[src/rtl/beans_fifo_if.sv]
// beans_fifo_if: valid/ready handshake bundle for beans_fifo.
//   in_valid/in_ready/in_data    : producer -> FIFO write side
//   out_valid/out_ready/out_data : FIFO -> consumer read side
// Modports:
//   master : the environment (drives in_valid, in_data, out_ready)
//   slave  : the FIFO (drives in_ready, out_valid, out_data)
interface beans_fifo_if #(
    parameter int unsigned WIDTH = 8
);
    logic             in_valid;
    logic             in_ready;
    logic [WIDTH-1:0] in_data;
    logic             out_valid;
    logic             out_ready;
    logic [WIDTH-1:0] out_data;

    modport master (
        output in_valid, in_data, out_ready,
        input  in_ready, out_valid, out_data
    );

    modport slave (
        input  in_valid, in_data, out_ready,
        output in_ready, out_valid, out_data
    );
endinterface

[src/rtl/beans_fifo.sv]
// beans_fifo: synchronous first-word-fall-through FIFO, single clock domain.
// Ports:
//   clk         : clock, all state changes on rising edge
//   rst         : synchronous active-high reset (highest priority)
//   flush       : synchronous clear of pointers, count and overflow
//   bus         : beans_fifo_if.slave handshake bundle (write and read sides)
//   count       : occupancy 0..DEPTH
//   full/empty  : count == DEPTH / count == 0
//   almost_full : count >= AF_LEVEL
//   overflow    : sticky, set by in_valid while full; cleared by rst/flush
module beans_fifo #(
    parameter  int unsigned WIDTH    = 8,
    parameter  int unsigned DEPTH    = 16,
    parameter  int unsigned AF_LEVEL = DEPTH - 2,
    localparam int unsigned CW       = $clog2(DEPTH + 1)
) (
    input  logic              clk,
    input  logic              rst,
    input  logic              flush,
    beans_fifo_if.slave       bus,
    output logic [CW-1:0]     count,
    output logic              full,
    output logic              empty,
    output logic              almost_full,
    output logic              overflow
);
    localparam int unsigned PW = $clog2(DEPTH);

    logic [WIDTH-1:0] mem [DEPTH];
    logic [PW-1:0]    wr_ptr;
    logic [PW-1:0]    rd_ptr;
    logic             push;
    logic             pop;

    // Flags come from the registered count only, so the handshake outputs
    // never depend combinationally on in_valid/out_ready.
    always_comb begin
        full          = (count == CW'(DEPTH));
        empty         = (count == '0);
        almost_full   = (count >= CW'(AF_LEVEL));
        bus.in_ready  = !full;
        bus.out_valid = !empty;
        bus.out_data  = mem[rd_ptr];
        push          = bus.in_valid && !full;
        pop           = !empty && bus.out_ready;
    end

    always_ff @(posedge clk) begin
        if (rst || flush) begin
            wr_ptr   <= '0;
            rd_ptr   <= '0;
            count    <= '0;
            overflow <= 1'b0;
        end else begin
            if (push)
                wr_ptr <= wr_ptr + PW'(1);
            if (pop)
                rd_ptr <= rd_ptr + PW'(1);
            if (push && !pop)
                count <= count + CW'(1);
            else if (pop && !push)
                count <= count - CW'(1);
            if (bus.in_valid && full)
                overflow <= 1'b1;
        end
    end

    // Storage is never cleared; a push in a rst/flush cycle is discarded.
    always_ff @(posedge clk) begin
        if (push && !rst && !flush)
            mem[wr_ptr] <= bus.in_data;
    end
endmodule

[src/flat_wrapper.sv]
// flat-port wrapper written by rule: the top's interface ports become plain ports
module beans_fifo_flat 
#(
    parameter  int unsigned WIDTH    = 8,
    parameter  int unsigned DEPTH    = 16,
    parameter  int unsigned AF_LEVEL = DEPTH - 2,
    localparam int unsigned CW       = $clog2(DEPTH + 1)
)
  (clk, rst, flush, count, full, empty, almost_full, overflow, bus_in_valid, bus_in_data, bus_out_ready, bus_in_ready, bus_out_valid, bus_out_data);
  beans_fifo_if #(.WIDTH(WIDTH)) bus_i ();
  input  logic clk;
  input  logic rst;
  input  logic flush;
  output logic [CW-1:0] count;
  output logic full;
  output logic empty;
  output logic almost_full;
  output logic overflow;
  input wire logic [$bits(bus_i.in_valid)-1:0] bus_in_valid;
  input wire logic [$bits(bus_i.in_data)-1:0] bus_in_data;
  input wire logic [$bits(bus_i.out_ready)-1:0] bus_out_ready;
  output wire logic [$bits(bus_i.in_ready)-1:0] bus_in_ready;
  output wire logic [$bits(bus_i.out_valid)-1:0] bus_out_valid;
  output wire logic [$bits(bus_i.out_data)-1:0] bus_out_data;
  assign bus_i.in_valid = bus_in_valid;
  assign bus_i.in_data = bus_in_data;
  assign bus_i.out_ready = bus_out_ready;
  assign bus_in_ready = bus_i.in_ready;
  assign bus_out_valid = bus_i.out_valid;
  assign bus_out_data = bus_i.out_data;
  beans_fifo #(.WIDTH(WIDTH), .DEPTH(DEPTH), .AF_LEVEL(AF_LEVEL)) u_core (.clk(clk), .rst(rst), .flush(flush), .bus(bus_i), .count(count), .full(full), .empty(empty), .almost_full(almost_full), .overflow(overflow));
endmodule
[config.mk]
export PLATFORM = asap7
export DESIGN_NAME = beans_fifo_flat
export DESIGN_NICKNAME = d
export VERILOG_FILES = /design/src/rtl/beans_fifo_if.sv /design/src/rtl/beans_fifo.sv /design/src/flat_wrapper.sv
export SDC_FILE = /design/constraint.sdc
export NUM_CORES = 1
export LEC_CHECK = 0
export BUFFER_PORTS_ARGS = -buffer_cell BUFx3_ASAP7_75t_R
export CAP_MARGIN = 30
export CORE_UTILIZATION = 35
export CORNER = BC
export DETAILED_ROUTE_END_ITERATION = 16
export SLEW_MARGIN = 20
export SYNTH_ARGS = -nofsm -noshare
export SYNTH_HDL_FRONTEND = slang
export SYNTH_SLANG_ARGS = --single-unit
[constraint.sdc]
# times in ps, capacitances in fF
create_clock -name clk -period 750 [get_ports clk]
set_input_delay 112.5 -clock clk [delete_from_list [all_inputs] [get_ports clk]]
set_output_delay 112.5 -clock clk [all_outputs]
set_load 0.5 [all_outputs]
==> results of run 1 <==
cells in the mapped netlist:
cell type / instances
AND2x2: 11
AND2x4: 1
AND3x1: 24
AND4x1: 5
AND4x2: 1
AND5x1: 1
AND5x2: 1
AO211x2: 1
AO21x1: 109
AO21x2: 2
AOI21x1: 1
BUFx2: 44
BUFx3: 15
BUFx4f: 7
BUFx6f: 3
DFFHQNx1: 146
FAx1: 1
INVx1: 81
INVx2: 1
MAJx2: 1
NAND2x1: 96
NAND3x1: 1
NOR2x1: 107
NOR3x1: 1
OA211x2: 66
OA21x2: 25
OA33x2: 8
OAI21x1: 3
OR2x2: 4
OR3x1: 15
OR4x1: 14
XNOR2x2: 4
XOR2x2: 2
final cells by class:
cell class | count | share of cell area, %
clock buffer | 21 | 4.08
tap | 124 | 3.36
sequential | 146 | 39.6
multi-input combinational | 505 | 45.1
inverter | 82 | 3.35
timing repair buffer | 35 | 3.66
clock inverter | 10 | 0.813
sequential cells by signal, summed over array words and instances (netlist names), named ones only:
signal           flops
u_core.wr_ptr        4
u_core.mem         128
u_core.count         5
u_core.overflow      1
u_core.rd_ptr        4
metal layers:
metal | routed length [um] | up-vias | track usage, %
M7 | 0 | - | 0
M6 | 0 | 0 | 0
M5 | 29 | 0 | 1.39
M4 | 82 | 28 | 1.96
M3 | 915 | 168 | 13.0
M2 | 810 | 3566 | 14.8
M1 | - | 2627 | -
power by group through the flow:
stage / clock [uW] / sequential [uW] / combinational (uW)
after detailed placement: 0 / 336 / 77.7
final: 299 / 326 / 77.4
after global placement: 0 / 339 / 74.3
after floorplan: 0 / 334 / 63.5
after CTS: 302 / 327 / 78.0
after global routing: 310 / 327 / 81.5
metrics by stage:
| stage | cells | hold slack [ps] |
|---|---|---|
| after floorplan | 802 | 44.1 |
| after global placement | 888 | 45.1 |
| after detailed placement | 892 | 44.8 |
| after CTS | 923 | 45.5 |
| after global routing | 923 | 46.5 |
| final | 923 | 45.4 |
final timing paths:
kind         cells past startpoint           endpoint
max                              5    bus_out_data[4]
min                              2  u_core.mem[15][5]
max reg2reg                     10    u_core.count[3]
min reg2reg                      2  u_core.mem[15][5]
worst reg2reg max path, stage delays in order, from the launching register on:
cell and delay (ps):
DFFHQNx1 56, AND4x2 46, AND2x4 23, INVx1 8, OA211x2 31, MAJx2 23, FAx1 23, NAND2x1 9
AO21x1 20, AO21x1 19, OAI21x1 6
logic make-up after synthesis:
group	after synthesis	synth area share [%]
AND/OR/NAND/NOR	282	25.3
AO/OA/AOI/OAI	215	21.7
buffers and inverters	151	9.33
flip-flops	146	42.4
XOR/XNOR	6	0.957
adder cells (fa/ha/maj)	2	0.334
==> impl_results.md, run 1 <==
- Status: completed
- Post-route ant nets: 0
- Slew at the pin closest to its max-slew limit: 123 ps
- Setup slack at placement: 401 ps
- Die width: 18.9 um
- Reg clk slew, reported paths: 12 ps
- P_leak: 0.0726 uW
- Setup CP Type: register to primary output
- Commonest cells after routing, fill and taps aside: DFFHQNx1 (144), AO21x1 (109), NOR2x1 (107), NAND2x1 (96), INVx1 (81)
- Total power: 702 uW
- # Max-Cap Violations: 0
- Slowest cell on the critical path: DFFHQNx2
- Most common cell after layout, fill and taps aside: DFFHQNx1
- Worst Skew: 4.50 ps
- Yosys warning total: 1
- Buffers on Ports: 31
- Startpoint Class: register
- Antenna fix cells: 0
- Die Y: 18.9 um
- Ratio of cells with drive above 1 in the final layout: 24.5%
- Clock Power Share: 42.5%
- Crit path max fanout: 32
- Placed cell area: 102 um^2
- Worst path max stage delay: 80 ps
- CTS Sinks: 146
- Placement row count: 62
- GRT Util Overall: 6.40%
- Final Cycle Share: 55.7%
- Setup_tns: 0 ps
- Final Wtd Congestion: 0.531
- Multi-input gate area: 48.6 um^2
- Hold Violations, Final: 0
- Sequential share of the synthesized area: 42.4%
- Worst vdd ir: 2640 uV
- Final instance area: 108 um^2
- Fin. max-slew vios: 0
- Leading area contributor after synthesis: DFFHQNx1
- Synth Net Count: 816
- Postcts setup bufs: 0
- CP cell instances: INVx1 -> OA211x2 -> OR4x1 -> AND3x1 -> BUFx3
- #FFs+latches synth: 146
- Required time worst endpoint: 638 ps
- Hold WC Path Type: register to register
- P_sw: 169 uW
- Die area: 359 um^2
- Final HPWL DP: 1240 um
- Starting DRC count in detailed routing: 172
- CTS tree: built
- P&R area growth vs syn: 7.03%
- Fmax: 2.39 GHz
- CTS max path bufs: 2
- Via count: 6389
- Reg-to-reg startpoint: u_core.count[2]
- H-Tree Depth: 4
- Net Sw Frac: 24.1%
- CTS Hold Bufs: 0
- Leading post-synthesis cells by cell area: DFFHQNx1 (42%), AO21x1 (9.5%), NOR2x1 (9.3%), NAND2x1 (8.4%), OA211x2 (7.7%)
- DRC Markers: 0
- Setup violations, final: 0
- Flip-flop and latch area: 42.6 um^2
- Synthesized area: 101 um^2
- Vias in the first global route: 5911
- Synth top area share: 42.4%
- Unrepaired setup endpoints after global routing: false
- Worst skew pair latency: 63 ps
- Pwr dens: 6530 mW/mm^2
- Number of buffers created by CTS: 17
- Final Util: 38.0%
- Grt ovf: 0
- Root buffer cell: BUFx4
- Final setup margin: 332 ps
- Initial Util: 35.5%
- Final wirelength: 1840 um
- Arrival time worst endpoint: 305 ps
- Seq pwr share: 46.5%
- Slew headroom: 61.4%
- Pint: 533 uW
- Final Critical Period: 418 ps
- Via density: 6.92
- Area of the core: 283 um^2
- Delay-heaviest family, CP: flip-flops
- First-pass iteration count of the detailed router: 3
- R2R Setup Slk: 477 ps
- Comb pwr share: 11.0%
- WP buf/inv: 2
- First-pass GRT wire length: 2940 um
- Post-cts repair resize count: 0
- Synth cell types: 33
- # IOs: 32
- Largest net degree at the start of global routing: 39
- Synthesized netlist cell count: 802
- Fillers: 1371
- Critical Path Sink Type: primary output
- Avg Cell Area, Syn: 0.125 um^2
- Fin nets: 801
- Worst hold start: u_core.mem[15][5]
- Average wire per standard cell: 1.99 um
Power figures use the tool's default switching activity.
==> run 2, diff against run 1 <==
==> constraint.sdc (replaced) <==
# times in ps, capacitances in fF
create_clock -name clk -period 340 [get_ports clk]
set_input_delay 51 -clock clk [delete_from_list [all_inputs] [get_ports clk]]
set_output_delay 51 -clock clk [all_outputs]
set_load 0.5 [all_outputs]
==> run 2 against run 1 <==
The flow now finishes with violations (setup timing). Cell area rose by 0.43%. Core utilization rose by 0.16 points. Clock skew fell by 0.85 ps. Power rose by 120%. Non-clock buffer count is 1 lower. Clock-buffer cell count down 1. Die area is the same. Global-route usage decreased by 0.15 points.
==> impl_results.md, run 2 (synthesis gave the netlist of run 1 again) <==
- Initial Util: 35.5%
- Final Cycle Share: 103%
- Failing checks: setup timing
- Average wire per standard cell: 1.98 um
- Post-route ant nets: 0
- DRC Markers: 0
- Placed cell area: 101 um^2
- Worst skew pair latency: 63 ps
- Final HPWL DP: 1120 um
- WHS: 7.39 ps
- Hold WC Path Type: input port to register
- Critical Path Sink Type: primary output
- Hold Violations, Final: 0
- Via density: 6.86
- Final Wtd Congestion: 0.522
- Fillers: 1375
- Fin. max-slew vios: 0
- Pwr dens: 14600 mW/mm^2
- CTS Sinks: 146
- Via count: 6336
- Number of buffers created by CTS: 17
- Startpoint Class: register
- Max reg flops: 128
- Ratio of cells with drive above 1 in the final layout: 24.5%
- Root buffer cell: BUFx4
- Die area: 359 um^2
- Setup violations, final: 6
- Antenna fix cells: 0
- CTS max path bufs: 2
- Fin nets: 800
- Most common cell after layout, fill and taps aside: DFFHQNx1
- Slew at the pin closest to its max-slew limit: 173 ps
- Arrival time worst endpoint: 300 ps
- P_leak: 0.0707 uW
- CP cell instances: BUFx10 -> OA211x2 -> OR4x1 -> AND3x1 -> BUFx3
- Setup CP Type: register to primary output
- Reg clk slew, reported paths: 13 ps
- Slowest cell on the critical path: OA211x2
- P&R area growth vs syn: 7.50%
- Largest net degree at the start of global routing: 81
- Crit path max fanout: 80
- Vias in the first global route: 5652
- Slew headroom: 46.0%
- Commonest cells after routing, fill and taps aside: DFFHQNx1 (144), AO21x1 (109), NOR2x1 (107), NAND2x1 (96), INVx1 (81)
- # Max-Cap Violations: 0
- Die Y: 18.9 um
- # IOs: 32
- Final instance area: 108 um^2
- Grt ovf: 0
- Biggest regs: u_core.mem x128, u_core.count x5
- Area of the core: 283 um^2
- Status: finished with violations
- Final setup margin: -11.0 ps
- Die width: 18.9 um
- Required time worst endpoint: 289 ps
- Unrepaired setup endpoints after global routing: false
- Final wirelength: 1830 um
- GRT Util Overall: 6.24%
- Fmax: 2.85 GHz
- Placement row count: 62
- Final Critical Period: 351 ps
- Largest Register: u_core.mem
- First-pass iteration count of the detailed router: 3
- Starting DRC count in detailed routing: 149
- Worst Skew: 3.65 ps
- Worst vdd ir: 4020 uV
- Setup_tns: -25.2 ps
- H-Tree Depth: 4
- Buffers on Ports: 31
- First-pass GRT wire length: 2860 um
- Worst path max stage delay: 67 ps
- CTS tree: built
run 2: cell types whose count changed in the layout (fill, tap and decap cells not counted), sizes merged:
cell | before | now
INV | 92 | 89
CKINVDC | 0 | 5
BUF | 56 | 54
run 2: worst paths after layout:
| kind | from | slack [ps] | end | depth (start not counted) |
|---|---|---|---|---|
| setup / recovery | register | -11 | bus_out_data[1] | 5 |
| hold / removal | rst | 7 | u_core.count[3] | 3 |
| setup reg to reg | u_core.count[2] | 77 | u_core.count[3] | 10 |
| hold reg to reg | u_core.mem[7][7] | 45 | u_core.mem[7][7] | 2 |
run 2: worst max-delay path: cells and delay by family, from the launching register on:
family	cells	cell delay, ps
and+or+nand+nor	2	41
AOI/OAI and AO/OA	1	67
buffers and inverters	2	34
DFF	1	44
run 2: final cells by class:
class                           count  area (um^2)  area share (%)
Clock buffer                       20         4.16            3.85
Timing Repair Buffer               34         3.15            2.91
Tap cell                          124         3.62            3.35
Sequential cell                   146         42.6            39.4
Clock inverter                     12         2.36            2.19
Multi-Input combinational cell    505         48.6            44.9
Inverter                           82         3.60            3.33
run 2: stage by stage:
step | std cells | utilization [%] | total power (uW) | worst slack (ps)
floorplan | 802 | - | 877 | 71.7
global placement | 891 | 35.9 | 911 | 75.0
detailed placement | 891 | 35.9 | 911 | 72.8
CTS | 923 | 38.2 | 1580 | 24.3
global route | 923 | 38.2 | 1610 | 2.63
finish | 923 | 38.2 | 1570 | -11.0
run 2: report_power, final:
part | internal [uW] | switching (uW)
sequential | 692 | 25.1
clock | 374 | 311
combinational | 100 | 71.2
run 2: repair_timing:
| action | CTS | global route |
|---|---|---|
| setup buffers | 0 | 0 |
| hold buffers | 0 | 0 |
| gates resized for setup | 0 | 2 |
| endpoints found under the setup margin | 0 | 1 |
run 2: layer usage:
layer | up-vias | wire length [um] | track usage (%)
M7 | - | 0 | 0
M6 | 0 | 0 | 0
M5 | 0 | 27 | 1.29
M4 | 28 | 95 | 1.89
M3 | 208 | 869 | 12.3
M2 | 3474 | 832 | 15.0
M1 | 2626 | - | -
